--- src/rtl/v_seq_ctrl_if.sv ---
// Handshake bundle between the decoder/execution units and the vector sequencer.
// The sequencer takes the slave view; the environment (decoder + units) takes the master view.
interface v_seq_ctrl_if #(
  parameter int LANES = 4,
  parameter int VL_W  = 6
);
  logic              instr_valid;
  logic              instr_ready;
  logic              is_vconfig;
  logic [31:0]       cfg_avl;
  logic [3:0]        v_alu_op;
  logic              is_mul;
  logic [2:0]        v_red_op;
  logic [2:0]        v_sldu_op;
  logic [3:0]        v_lsu_op;
  logic [VL_W-1:0]   vl;
  logic [2:0]        unit_sel;
  logic              eg_valid;
  logic              eg_ready;
  logic [VL_W-1:0]   eg_idx;
  logic [LANES-1:0]  eg_mask;
  logic              red_last;
  logic              lsu_done;
  logic              done;
  logic              illegal;
  logic              busy;

  modport slave (
    input  instr_valid, is_vconfig, cfg_avl, v_alu_op, is_mul, v_red_op, v_sldu_op, v_lsu_op,
    input  eg_ready, lsu_done,
    output instr_ready, vl, unit_sel, eg_valid, eg_idx, eg_mask, red_last, done, illegal, busy
  );

  modport master (
    output instr_valid, is_vconfig, cfg_avl, v_alu_op, is_mul, v_red_op, v_sldu_op, v_lsu_op,
    output eg_ready, lsu_done,
    input  instr_ready, vl, unit_sel, eg_valid, eg_idx, eg_mask, red_last, done, illegal, busy
  );
endinterface

--- src/rtl/v_seq_ctrl.sv ---
// Vector instruction sequencer: holds vl, splits a vector op into LANES-wide element
// groups for the selected execution unit, waits for drain, then pulses done.
module v_seq_ctrl #(
  parameter int LANES   = 4,
  parameter int VLMAX   = 32,
  parameter int VL_W    = 6,
  parameter int MUL_LAT = 2
) (
  input  logic         clk,
  input  logic         nrst,
  v_seq_ctrl_if.slave  bus
);

  typedef enum logic [2:0] {IDLE, ISSUE, LSU_WAIT, DRAIN, DONE} state_t;

  localparam logic [2:0] U_NONE = 3'd0;
  localparam logic [2:0] U_ALU  = 3'd1;
  localparam logic [2:0] U_MUL  = 3'd2;
  localparam logic [2:0] U_RED  = 3'd3;
  localparam logic [2:0] U_SLDU = 3'd4;
  localparam logic [2:0] U_LSU  = 3'd5;
  localparam int         DR_W   = (MUL_LAT > 0) ? $clog2(MUL_LAT + 1) : 1;

  state_t            state_r;
  logic [VL_W-1:0]   vl_r;
  logic [VL_W-1:0]   eg_idx_r;
  logic [LANES-1:0]  eg_mask_r;
  logic [2:0]        unit_sel_r;
  logic [DR_W-1:0]   drain_cnt_r;
  logic              eg_valid_r;
  logic              red_last_r;
  logic              done_r;
  logic              illegal_r;
  logic              instr_ready_r;
  logic              busy_r;

  logic [2:0]        dec_unit_s;
  logic [VL_W-1:0]   cfg_vl_s;
  logic [VL_W-1:0]   nxt_idx_s;
  logic              accept_s;
  logic              hs_s;
  logic              last_s;

  function automatic logic [LANES-1:0] grp_mask(input logic [VL_W-1:0] idx,
                                                input logic [VL_W-1:0] len);
    logic [LANES-1:0] m;
    m = {LANES{1'b0}};
    for (int i = 0; i < LANES; i++) begin
      m[i] = ((32'(idx) * 32'(LANES)) + 32'(i)) < 32'(len);
    end
    return m;
  endfunction

  function automatic logic grp_last(input logic [VL_W-1:0] idx, input logic [VL_W-1:0] len);
    return ((32'(idx) + 32'd1) * 32'(LANES)) >= 32'(len);
  endfunction

  // Unit decode with fixed priority, AVL saturation and handshake qualifiers.
  always_comb begin
    dec_unit_s = U_NONE;
    cfg_vl_s   = {VL_W{1'b0}};
    if (bus.v_lsu_op != 4'd0) begin
      dec_unit_s = U_LSU;
    end else if (bus.v_red_op != 3'd0) begin
      dec_unit_s = U_RED;
    end else if (bus.v_sldu_op != 3'd0) begin
      dec_unit_s = U_SLDU;
    end else if (bus.is_mul) begin
      dec_unit_s = U_MUL;
    end else if (bus.v_alu_op != 4'd0) begin
      dec_unit_s = U_ALU;
    end else begin
      dec_unit_s = U_NONE;
    end
    if (bus.cfg_avl > 32'(VLMAX)) begin
      cfg_vl_s = VL_W'(VLMAX);
    end else begin
      cfg_vl_s = bus.cfg_avl[VL_W-1:0];
    end
    accept_s  = bus.instr_valid && instr_ready_r;
    hs_s      = eg_valid_r && bus.eg_ready;
    nxt_idx_s = eg_idx_r + {{(VL_W-1){1'b0}}, 1'b1};
    last_s    = grp_last(eg_idx_r, vl_r);
  end

  // Sequencer FSM; every output is a register updated alongside the state.
  always_ff @(posedge clk or negedge nrst) begin
    if (!nrst) begin
      state_r       <= IDLE;
      vl_r          <= {VL_W{1'b0}};
      eg_idx_r      <= {VL_W{1'b0}};
      eg_mask_r     <= {LANES{1'b0}};
      unit_sel_r    <= U_NONE;
      drain_cnt_r   <= {DR_W{1'b0}};
      eg_valid_r    <= 1'b0;
      red_last_r    <= 1'b0;
      done_r        <= 1'b0;
      illegal_r     <= 1'b0;
      instr_ready_r <= 1'b1;
      busy_r        <= 1'b0;
    end else begin
      done_r    <= 1'b0;
      illegal_r <= 1'b0;
      case (state_r)
        IDLE: begin
          if (accept_s) begin
            instr_ready_r <= 1'b0;
            busy_r        <= 1'b1;
            if (bus.is_vconfig) begin
              vl_r    <= cfg_vl_s;
              state_r <= DONE;
              done_r  <= 1'b1;
            end else if (dec_unit_s == U_NONE) begin
              state_r   <= DONE;
              done_r    <= 1'b1;
              illegal_r <= 1'b1;
            end else if (vl_r == {VL_W{1'b0}}) begin
              state_r <= DONE;
              done_r  <= 1'b1;
            end else begin
              state_r    <= ISSUE;
              unit_sel_r <= dec_unit_s;
              eg_valid_r <= 1'b1;
              eg_idx_r   <= {VL_W{1'b0}};
              eg_mask_r  <= grp_mask({VL_W{1'b0}}, vl_r);
              red_last_r <= (dec_unit_s == U_RED) && grp_last({VL_W{1'b0}}, vl_r);
            end
          end
        end
        ISSUE: begin
          if (hs_s) begin
            if (unit_sel_r == U_LSU) begin
              // The LSU may report completion in the very cycle it takes the request.
              eg_valid_r <= 1'b0;
              if (bus.lsu_done) begin
                state_r <= DONE;
                done_r  <= 1'b1;
              end else begin
                state_r <= LSU_WAIT;
              end
            end else if (last_s) begin
              eg_valid_r <= 1'b0;
              red_last_r <= 1'b0;
              if ((unit_sel_r == U_MUL) && (MUL_LAT > 0)) begin
                state_r     <= DRAIN;
                drain_cnt_r <= DR_W'(MUL_LAT);
              end else begin
                state_r <= DONE;
                done_r  <= 1'b1;
              end
            end else begin
              eg_idx_r   <= nxt_idx_s;
              eg_mask_r  <= grp_mask(nxt_idx_s, vl_r);
              red_last_r <= (unit_sel_r == U_RED) && grp_last(nxt_idx_s, vl_r);
            end
          end
        end
        LSU_WAIT: begin
          if (bus.lsu_done) begin
            state_r <= DONE;
            done_r  <= 1'b1;
          end
        end
        DRAIN: begin
          if (drain_cnt_r <= DR_W'(1)) begin
            state_r <= DONE;
            done_r  <= 1'b1;
          end else begin
            drain_cnt_r <= drain_cnt_r - DR_W'(1);
          end
        end
        DONE: begin
          state_r       <= IDLE;
          unit_sel_r    <= U_NONE;
          instr_ready_r <= 1'b1;
          busy_r        <= 1'b0;
        end
        default: begin
          state_r       <= IDLE;
          unit_sel_r    <= U_NONE;
          eg_valid_r    <= 1'b0;
          red_last_r    <= 1'b0;
          instr_ready_r <= 1'b1;
          busy_r        <= 1'b0;
        end
      endcase
    end
  end

  assign bus.instr_ready = instr_ready_r;
  assign bus.vl          = vl_r;
  assign bus.unit_sel    = unit_sel_r;
  assign bus.eg_valid    = eg_valid_r;
  assign bus.eg_idx      = eg_idx_r;
  assign bus.eg_mask     = eg_mask_r;
  assign bus.red_last    = red_last_r;
  assign bus.done        = done_r;
  assign bus.illegal     = illegal_r;
  assign bus.busy        = busy_r;

endmodule

--- src/flat_wrapper.sv ---
// flat-port wrapper written by rule: the top's interface ports become plain ports
module v_seq_ctrl_flat 
#(
  parameter int LANES   = 4,
  parameter int VLMAX   = 32,
  parameter int VL_W    = 6,
  parameter int MUL_LAT = 2
)
  (clk, nrst, bus_instr_valid, bus_is_vconfig, bus_cfg_avl, bus_v_alu_op, bus_is_mul, bus_v_red_op, bus_v_sldu_op, bus_v_lsu_op, bus_eg_ready, bus_lsu_done, bus_instr_ready, bus_vl, bus_unit_sel, bus_eg_valid, bus_eg_idx, bus_eg_mask, bus_red_last, bus_done, bus_illegal, bus_busy);
  v_seq_ctrl_if #(.LANES(LANES), .VL_W(VL_W)) bus_i ();
  input  logic clk;
  input  logic nrst;
  input wire logic [$bits(bus_i.instr_valid)-1:0] bus_instr_valid;
  input wire logic [$bits(bus_i.is_vconfig)-1:0] bus_is_vconfig;
  input wire logic [$bits(bus_i.cfg_avl)-1:0] bus_cfg_avl;
  input wire logic [$bits(bus_i.v_alu_op)-1:0] bus_v_alu_op;
  input wire logic [$bits(bus_i.is_mul)-1:0] bus_is_mul;
  input wire logic [$bits(bus_i.v_red_op)-1:0] bus_v_red_op;
  input wire logic [$bits(bus_i.v_sldu_op)-1:0] bus_v_sldu_op;
  input wire logic [$bits(bus_i.v_lsu_op)-1:0] bus_v_lsu_op;
  input wire logic [$bits(bus_i.eg_ready)-1:0] bus_eg_ready;
  input wire logic [$bits(bus_i.lsu_done)-1:0] bus_lsu_done;
  output wire logic [$bits(bus_i.instr_ready)-1:0] bus_instr_ready;
  output wire logic [$bits(bus_i.vl)-1:0] bus_vl;
  output wire logic [$bits(bus_i.unit_sel)-1:0] bus_unit_sel;
  output wire logic [$bits(bus_i.eg_valid)-1:0] bus_eg_valid;
  output wire logic [$bits(bus_i.eg_idx)-1:0] bus_eg_idx;
  output wire logic [$bits(bus_i.eg_mask)-1:0] bus_eg_mask;
  output wire logic [$bits(bus_i.red_last)-1:0] bus_red_last;
  output wire logic [$bits(bus_i.done)-1:0] bus_done;
  output wire logic [$bits(bus_i.illegal)-1:0] bus_illegal;
  output wire logic [$bits(bus_i.busy)-1:0] bus_busy;
  assign bus_i.instr_valid = bus_instr_valid;
  assign bus_i.is_vconfig = bus_is_vconfig;
  assign bus_i.cfg_avl = bus_cfg_avl;
  assign bus_i.v_alu_op = bus_v_alu_op;
  assign bus_i.is_mul = bus_is_mul;
  assign bus_i.v_red_op = bus_v_red_op;
  assign bus_i.v_sldu_op = bus_v_sldu_op;
  assign bus_i.v_lsu_op = bus_v_lsu_op;
  assign bus_i.eg_ready = bus_eg_ready;
  assign bus_i.lsu_done = bus_lsu_done;
  assign bus_instr_ready = bus_i.instr_ready;
  assign bus_vl = bus_i.vl;
  assign bus_unit_sel = bus_i.unit_sel;
  assign bus_eg_valid = bus_i.eg_valid;
  assign bus_eg_idx = bus_i.eg_idx;
  assign bus_eg_mask = bus_i.eg_mask;
  assign bus_red_last = bus_i.red_last;
  assign bus_done = bus_i.done;
  assign bus_illegal = bus_i.illegal;
  assign bus_busy = bus_i.busy;
  v_seq_ctrl #(.LANES(LANES), .VLMAX(VLMAX), .VL_W(VL_W), .MUL_LAT(MUL_LAT)) u_core (.clk(clk), .nrst(nrst), .bus(bus_i));
endmodule
--- config.mk ---
export PLATFORM = asap7
export DESIGN_NAME = v_seq_ctrl_flat
export DESIGN_NICKNAME = d
export VERILOG_FILES = /design/src/rtl/v_seq_ctrl_if.sv /design/src/rtl/v_seq_ctrl.sv /design/src/flat_wrapper.sv
export SDC_FILE = /design/constraint.sdc
export NUM_CORES = 1
export LEC_CHECK = 0
export BUFFER_PORTS_ARGS = -buffer_cell BUFx4_ASAP7_75t_R
export CAP_MARGIN = 10
export CORE_UTILIZATION = 53
export CORNER = TC
export DETAILED_ROUTE_END_ITERATION = 8
export PLACE_DENSITY = 0.85
export SLEW_MARGIN = 20
export SYNTH_ARGS = -nofsm -noshare
export SYNTH_HDL_FRONTEND = slang
export SYNTH_SLANG_ARGS = --single-unit
export TNS_END_PERCENT = 10
--- constraint.sdc ---
# times in ps, capacitances in fF
create_clock -name clk -period 460 [get_ports clk]
set_input_delay 92 -clock clk [delete_from_list [all_inputs] [get_ports clk]]
set_output_delay 92 -clock clk [all_outputs]
set_load 10 [all_outputs]
==> flow_summary.ini, run 1 <==
[outcome]
status = completed

[setup_path]
end_kind = register
reg2regPathDepth = 8
critPathBufInv = 1
slowest_delay_ps = 81
critPathRequiredTime_ps = 492
startpoint = u_core.bus.eg_idx[1]
crit_path_frequent_cell = OR3x1
worstReg2RegEnd = u_core.bus.eg_idx[2]
crit_family = simple AND/OR/NAND/NOR gates
path_cells = BUFx3 > OR3x1 > AND4x1 > OR3x1 > OA211x2 > OA31x2 > NOR2x1 > AO32x1
reg2reg_slack_ps = 66
r2r_start = u_core.bus.eg_idx[1]
crit_type = register to register
crit_fanout = 11
worstPathArrival_ps = 426
crit_path_top_delay_cell = DFFASRHQNx1
startpoint_type = register

[floorplanning]
coreArea_um2 = 61.73
rows = 29
die_y_um = 9.928
dieArea_um2 = 98.57
die_w_um = 9.928
io_pins = 78
start_util_pct = 53.97

[detailed_routing]
antenna_left = 0
m4WireLength_um = 106
vias = 2938
dr.pass1.iters = 2
wl_m3_um = 353
wire_per_inst_um = 1.713
avgViaCountPerCell = 6.848
drc = 0
first_iter_violations = 62
routed_wl_um = 735
m2_length_um = 241

[clocking]
ctsHoldBuffers = 0
postCtsSetupRepairBufs = 0
clk_latency_ps = 50
cts_max_path_buffers = 2
htreeDepth = 2
cts_buffers = 5
clk_pin_slew_ps = 29
cts_tree = built
ctsResizeCount = 0
clockRootBuffer = BUFx2
cts_sinks = 30

[placed_design]
gp_congestion = 0.5770
hpwl_um = 621.2
post_dp_cell_area_um2 = 43.51
portBuffers = 77
dp_slack_ps = 73.46

[job]
drv_cap = 0

[logic_synthesis]
syn_area_um2 = 33.32
synth_area_leaders = DFFASRHQNx1 (34%), AO21x1 (6.8%), OA21x2 (6.4%)
post-synth-top-area-fraction_pct = 34.14
syn_inst = 264
synth-main-ff-cell = DFFASRHQNx1
ys_ff_latch = 30
synth_top_area_cell = DFFASRHQNx1
seq_area_frac_synth_pct = 34.14
ys_types = 36
yosys_warnings = 1
synthArstFlopShare_pct = 100.0
syn_area_per_cell_um2 = 0.1262

[global_route]
grt-ovfl-total = 0
track_usage_pct = 9.465
grt_max_degree = 31
grt_pass1_wl_mm = 1.226
grt_pass1_vias = 2800

[timing]
max_freq_ghz = 2.535
relSlewSlack_pct = 70.02
skew_ps = 4.470
period_needed_ps = 394.4
setup_tns_ps = 0
setup_viol = 0
worst_pin_slew_ps = 95.95
rsz0062_at_grt = no
final_hold_viol_count = 0
final_max_slew_viol_count = 0
fin_ws_ps = 65.56
min_period_over_period_pct = 85.75

[layout]
nets = 423
drive_gt1_share_pct = 36.93
antenna_cells = 0
area_delta_synth_final_pct = 33.04
final_cell_mix = BUFx4 (77), INVx1 (42), DFFASRHQNx1 (30), TIEHIx1 (30), AO21x1 (26)
fin_area_um2 = 44.32
final_common_cell = BUFx4
fin_util_pct = 71.80

[pwr]
leakage_nw = 35.99
ir_drop_v = 0.002862
p_per_area_nw_per_um2 = 12190

[hold_path]
worstHoldPathType = primary input to async pin
synth_stat cells (5+ instances only):
| cell | instances |
|---|---|
| OAI21x1 | 8 |
| AND2x2 | 7 |
| NAND2x1 | 7 |
| BUFx2 | 7 |
| OR5x1 | 8 |
| AO32x1 | 5 |
| AND4x1 | 5 |
| OR4x1 | 14 |
| AO21x1 | 26 |
| OR3x1 | 15 |
| AO22x1 | 5 |
| NOR2x1 | 12 |
| INVx1 | 42 |
| OA21x2 | 21 |
| OR2x2 | 6 |
| AND3x1 | 9 |
| DFFASRHQNx1 | 30 |
| AOI21x1 | 7 |
metrics by stage:
step                hold WS [ps]  instances  total power (W)
floorplan                  54.89        293        0.0004184
global placement           57.00        421        0.0004812
detailed placement         58.55        421        0.0004849
CTS                        47.50        429        0.0005392
global route               44.10        429        0.0005594
finish                     47.21        429        0.0005403
worst max path at each step:
| stage | slack [ps] | end | depth (start not counted) |
|---|---|---|---|
| finish | 66 | u_core.bus.eg_idx[2] | 8 |
| global route | 55 | u_core.bus.eg_idx[2] | 8 |
| CTS | 69 | u_core.bus.eg_idx[2] | 8 |
| detailed placement | 73 | u_core.bus.eg_idx[2] | 8 |
| global placement | 76 | u_core.bus.vl[4] | 8 |
| floorplan | 88 | u_core.bus.red_last | 7 |
cell families after synthesis:
kind of cell | count (synthesis) | share of synthesized area (%)
flops | 30 | 34.14
xor+xnor | 2 | 0.9628
buf+inv | 54 | 8.534
simple gates | 89 | 26.26
compound gates | 87 | 29.58
fa+ha+maj | 1 | 0.3939
other cells | 1 | 0.1313
routing by layer:
metal / GRT usage, % / vias up / part of all wire (%)
M7: 0 / - / 0
M1: - / 1131 / -
M2: 18.79 / 1551 / 33
M5: 3.538 / 0 / 4.5
M6: 0 / 0 / 0
M3: 18.83 / 220 / 48
M4: 5.294 / 36 / 14
worst register-to-register path, stage delays in order (launching register included):
cell and delay (ps):
DFFASRHQNx1 81, BUFx3 39, OR3x1 42, AND4x1 24
OR3x1 31, OA211x2 45, OA31x2 37, NOR2x1 43
AO32x1 36
state kept, by name (all words and copies together) (netlist names):
name                    flops
u_core.bus.eg_idx           6
u_core.bus.illegal          1
u_core.bus.busy             1
u_core.drain_cnt_r          2
u_core.state_r              3
u_core.bus.eg_valid         1
u_core.bus.red_last         1
u_core.bus.vl               6
u_core.bus.done             1
u_core.bus.instr_ready      1
u_core.bus.unit_sel         3
u_core.bus.eg_mask          4
power breakdown:
group,internal [W],switching (W),total [W]
registers,0.0000941,0.0000270,0.000121
logic,0.000152,0.000211,0.000364
clock network,0.0000294,0.0000260,0.0000554
total,0.000276,0.000264,0.000540
layout make-up:
cell class / instances / area (µm²)
Tap cell: 58 / 1.691
Clock buffer: 8 / 0.8165
Timing Repair Buffer: 80 / 8.121
Fill cell: 340 / 17.41
Inverter: 44 / 1.954
Tie cell: 30 / 1.312
Sequential cell: 30 / 11.37
Multi-Input combinational cell: 179 / 19.06
Power figures use the tool's default switching activity.
==> run 2: changes to the inputs <==
- CORE_ASPECT_RATIO: default -> 1.25
==> flow_summary.ini, run 2 (synthesis results as in run 1) <==
[outcome]
status = completed

[floorplanning]
die_w_um = 9.091
io_pins = 78
rows = 32
dieArea_um2 = 98.76
start_util_pct = 54.93
die_y_um = 10.86
coreArea_um2 = 60.65

[layout]
final_cells = 434
antenna_cells = 0
area_delta_synth_final_pct = 33.31
final_cell_mix = BUFx4 (77), INVx1 (42), DFFASRHQNx1 (30), TIEHIx1 (30), AO21x1 (26)
final_common_cell = BUFx4
nets = 422
drive_gt1_share_pct = 36.76

[global_route]
grt_max_degree = 31
grt-ovfl-total = 0
track_usage_pct = 9.831
grt_pass1_vias = 2816
grt_pass1_wl_mm = 1.258

[timing]
final_max_slew_viol_count = 0
final_hold_viol_count = 0
min_period_over_period_pct = 86.12
worst_pin_slew_ps = 101.1
skew_ps = 5.157
setup_tns_ps = 0
relSlewSlack_pct = 68.41
period_needed_ps = 396.1
setup_viol = 0
max_freq_ghz = 2.524
rsz0062_at_grt = no

[clocking]
htreeDepth = 2
clk_pin_slew_ps = 30
ctsResizeCount = 0
cts_sinks = 30
cts_max_path_buffers = 2
clockRootBuffer = BUFx2
ctsHoldBuffers = 0
cts_buffers = 5
cts_tree = built
postCtsSetupRepairBufs = 0
clk_latency_ps = 51

[setup_path]
crit_type = register to register
worstReg2RegEnd = u_core.bus.red_last
end_kind = register
reg2regPathDepth = 7
worstPathArrival_ps = 428
reg2reg_slack_ps = 64
startpoint_type = register
r2r_start = u_core.bus.eg_idx[0]
critPathRequiredTime_ps = 492
crit_fanout = 11

[detailed_routing]
wire_per_inst_um = 1.707
avgViaCountPerCell = 6.555
first_iter_violations = 50
drc = 0
routed_wl_um = 741
vias = 2845
antenna_left = 0
dr.pass1.iters = 4

[pwr]
ir_drop_v = 0.002615
leakage_nw = 35.86
power_w = 0.0005379
p_per_area_nw_per_um2 = 12110

[placed_design]
gp_congestion = 0.5474
placed_cells = 426
portBuffers = 77
hpwl_um = 627.6

[job]
drv_cap = 0

[hold_path]
worstHoldPathType = primary input to async pin
## run 2: cell count changes in the layout (fill, tap and decap cells not counted)
cell / change
BUFx3: -1
## run 2: how the worst max path moves through the flow
stage / start / to / slack (ps) / cells after the start
2_1_floorplan: u_core.bus.eg_idx[3] / u_core.bus.red_last / 88 / 7
3_3_place_gp: u_core.bus.eg_idx[0] / u_core.bus.red_last / 71 / 7
3_5_place_dp: u_core.bus.eg_idx[0] / u_core.bus.red_last / 66 / 7
4_1_cts: u_core.bus.eg_idx[0] / u_core.bus.red_last / 67 / 7
5_1_grt: u_core.bus.eg_idx[0] / u_core.bus.red_last / 57 / 7
6_report: u_core.bus.eg_idx[0] / u_core.bus.red_last / 64 / 7
## run 2: layout make-up
class / instances / area (µm²)
Tap cell: 64 / 1.866
Timing Repair Buffer: 79 / 8.034
Clock buffer: 8 / 0.8165
Multi-Input combinational cell: 179 / 19.06
Inverter: 44 / 1.954
Tie cell: 30 / 1.312
Fill cell: 346 / 16.24
Sequential cell: 30 / 11.37
## run 2: critical path, stage by stage, from the launching register on
cell,delay [ps]
DFFASRHQNx1,101
OR4x1,63
OR3x1,36
AO32x2,45
OR2x6,32
OR3x1,34
OR5x1,50
AOI22x1,16
## run 2: metrics by stage
stage               hold WS [ps]  cell area (µm²)  util [%]  setup WS (ps)
floorplan                  54.89            34.58         -          87.52
global placement           56.77            43.59     71.88          70.88
detailed placement         57.57            43.59     71.88          65.67
CTS                        47.89            44.41     73.22          67.46
global route               45.49            44.41     73.22          57.05
finish                     45.56            44.41     73.22          63.85
## run 2: where the power goes
group | internal, W | total [W] | switching [W]
Combinational | 0.000151 | 0.000358 | 0.000207
Clock | 0.0000294 | 0.0000553 | 0.0000259
Sequential | 0.0000942 | 0.000125 | 0.0000304
## run 2: metal layers
metal	vias up	global-route usage (%)	wire length, µm
M1	1129	-	-
M2	1494	19.59	234
M3	199	20.12	376
M4	23	5.443	107
M5	0	2.862	23
M6	0	0	0
M7	-	0	0
==> run 3: changes to the inputs <==
- ABC_AREA: default -> 1
- CORE_UTILIZATION: 53 -> 50
- PLACE_DENSITY: 0.85 -> 0.82
- clock period: 460 -> 320 ps (I/O delays scaled with it)
==> flow_summary.ini, run 3 <==
[floorplanning]
io_pins = 78
dieArea_um2 = 119.8
die_w_um = 9.992
die_y_um = 11.99
coreArea_um2 = 77.16
rows = 36
start_util_pct = 51.74

[logic_synthesis]
synth_top_area_cell = DFFASRHQNx1
syn_area_per_cell_um2 = 0.1225
syn_inst = 326
yosys_warnings = 1
syn_area_um2 = 39.92
synthArstFlopShare_pct = 100.0
post-synth-top-area-fraction_pct = 28.49
synth_area_leaders = DFFASRHQNx1 (28%), OAI21x1 (9.3%), NAND2x1 (9.2%)
synth-main-ff-cell = DFFASRHQNx1
seq_area_frac_synth_pct = 28.49
synth_most_common_cell = INVx1
synth_common_cells = INVx1 (50), NAND2x1 (42), NOR2x1 (38)
ys_ff_latch = 30
ys_types = 35

[placed_design]
hpwl_um = 713.2
gp_congestion = 0.5512
dp_slack_ps = -3.473
portBuffers = 77
placed_cells = 524

[hold_path]
worstHoldPathType = primary input to async pin

[outcome]
status = complete, but fails checks
violations = negative setup slack

[global_route]
track_usage_pct = 8.898
grt_pass1_wl_mm = 1.419
grt_pass1_vias = 3261
grt-ovfl-total = 0
grt_max_degree = 31

[setup_path]
end_kind = register
crit_fanout = 7
r2r_start = u_core.bus.eg_idx[0]
critPathBufInv = 1
path_cells = NOR2x2 > AND2x4 > NAND2x2 > NOR2x2 > OAI21x1 > NOR3x2 > OAI21x1 > BUFx6f > NAND3x1 > NAND2x2
startpoint = u_core.bus.eg_idx[0]
worstPathArrival_ps = 357
slowest_delay_ps = 77
crit_type = register to register
critPathRequiredTime_ps = 354
reg2reg_slack_ps = -3
startpoint_type = register
crit_family = simple AND/OR/NAND/NOR gates
crit_path_top_delay_cell = DFFASRHQNx1

[timing]
rsz0062_at_grt = yes
final_max_slew_viol_count = 0
setup_tns_ps = -6.430
final_hold_viol_count = 0
fin_ws_ps = -2.821
min_period_over_period_pct = 100.9
worst_pin_slew_ps = 73.91
relSlewSlack_pct = 76.90
setup_viol = 4
skew_ps = 5.215
period_needed_ps = 322.8
max_freq_ghz = 3.098

[layout]
drive_gt1_share_pct = 36.25
nets = 521
antenna_cells = 0
final_common_cell = BUFx4
n_fill_cell = 411
fin_util_pct = 71.15
final_cells = 541
area_delta_synth_final_pct = 37.51
final_cell_mix = BUFx4 (77), INVx1 (45), NAND2x1 (41), NOR2x1 (37), OAI21x1 (32)

[pwr]
p_sw_share_pct = 50.85
seqPwrFrac_pct = 18.4
intPower_w = 0.0004021
power_switching_w = 0.0004160
ir_drop_v = 0.004064
p_clk_share_pct = 10.5
p_per_area_nw_per_um2 = 14900
power_w = 0.0008181
combPwrFrac_pct = 71.0
leakage_nw = 48.30

[detailed_routing]
drc = 0
m2_length_um = 270
routed_wl_um = 833
antenna_left = 0
avgViaCountPerCell = 5.852
wire_per_inst_um = 1.540
first_iter_violations = 45
m4WireLength_um = 90
wl_m3_um = 448
dr.pass1.iters = 2
vias = 3166

[clocking]
ctsHoldBuffers = 0
clockRootBuffer = BUFx2
clk_pin_slew_ps = 30
clk_latency_ps = 51
cts_sinks = 30
cts_buffers = 5
htreeDepth = 2
cts_max_path_buffers = 2
cts_tree = built

[job]
drv_cap = 0
==> run 3: cell types whose count changed after synthesis, sizes merged, moves of 11 or more <==
cell	before	now
AO21	26	13
NAND2	7	50
AOI21	7	18
OAI21	8	32
NOR2	12	40
INV	44	58
OA21	21	7
==> run 3: worst reg2reg max path: cells and delay by family, from the launching register on <==
| family | cells | stage delay (ps) |
|---|---|---|
| AOI/OAI and AO/OA | 2 | 49 |
| buffers and inverters | 1 | 29 |
| DFF | 1 | 77 |
| and+or+nand+nor | 7 | 151 |
==> run 3: area by class of cell <==
type	instances	area, µm²	share of cell area [%]
timing repair buffer	113	11.42	20.80
tie	30	1.312	2.390
timing repair inverter	1	0.08748	0.1594
tap	72	2.100	3.825
inverter	58	2.901	5.286
sequential	30	11.37	20.72
multi-input combinational	229	24.82	45.21
clock buffer	8	0.8894	1.620
==> run 3: logic make-up (layout without fill, tap and decap cells) <==
logic type / Yosys count / in the layout / share of synthesized area [%]
AO/OA/AOI/OAI: 73 / 73 / 20.23
buffers and inverters: 66 / 180 / 9.861
flip-flops: 30 / 30 / 28.49
XOR/XNOR: 4 / 4 / 1.607
other: 1 / 30 / 0.1096
AND/OR/NAND/NOR: 152 / 152 / 39.70
==> run 3: per-layer routing <==
layer,share of wire (%),up-vias,GRT usage [%]
M1,-,1308,-
M2,32,1669,16.83
M3,54,162,19.55
M4,11,27,4.055
M5,2.9,0,2.565
M6,0,0,0
M7,0,-,0
==> run 3: worst paths after layout <==
path | to | cells after the start
setup / recovery | u_core.bus.eg_mask[2] | 10
hold / removal | u_core.bus.eg_idx[1] | 1
setup reg to reg | u_core.bus.eg_mask[2] | 10
hold reg to reg | u_core.bus.eg_mask[2] | 3
max in group asynchronous | u_core.bus.instr_ready | 1
min in group clk | u_core.bus.vl[0] | 3
==> run 3: power by group through the flow <==
stage               Clock (W)  Sequential [W]  Combinational [W]
floorplan                   0        0.000152           0.000440
global placement            0        0.000154           0.000559
detailed placement          0        0.000154           0.000564
CTS                 0.0000872        0.000151           0.000575
global route        0.0000911        0.000153           0.000605
finish              0.0000863        0.000151           0.000581
==> run 3: what timing repair did <==
item,CTS,global route
pin swaps,2,9
endpoints found under the setup margin,11,17
hold endpoints to repair,0,0
setup buffers,5,2
cloned,0,2
resized for setup,0,4
==> run 3: metrics by stage <==
stage / instance area (µm²) / hold WS [ps]
after floorplan: 41.28 / 37.33
after global placement: 52.85 / 66.61
after detailed placement: 52.85 / 68.92
after CTS: 54.30 / 20.08
after global routing: 54.89 / 20.05
final: 54.89 / 20.10
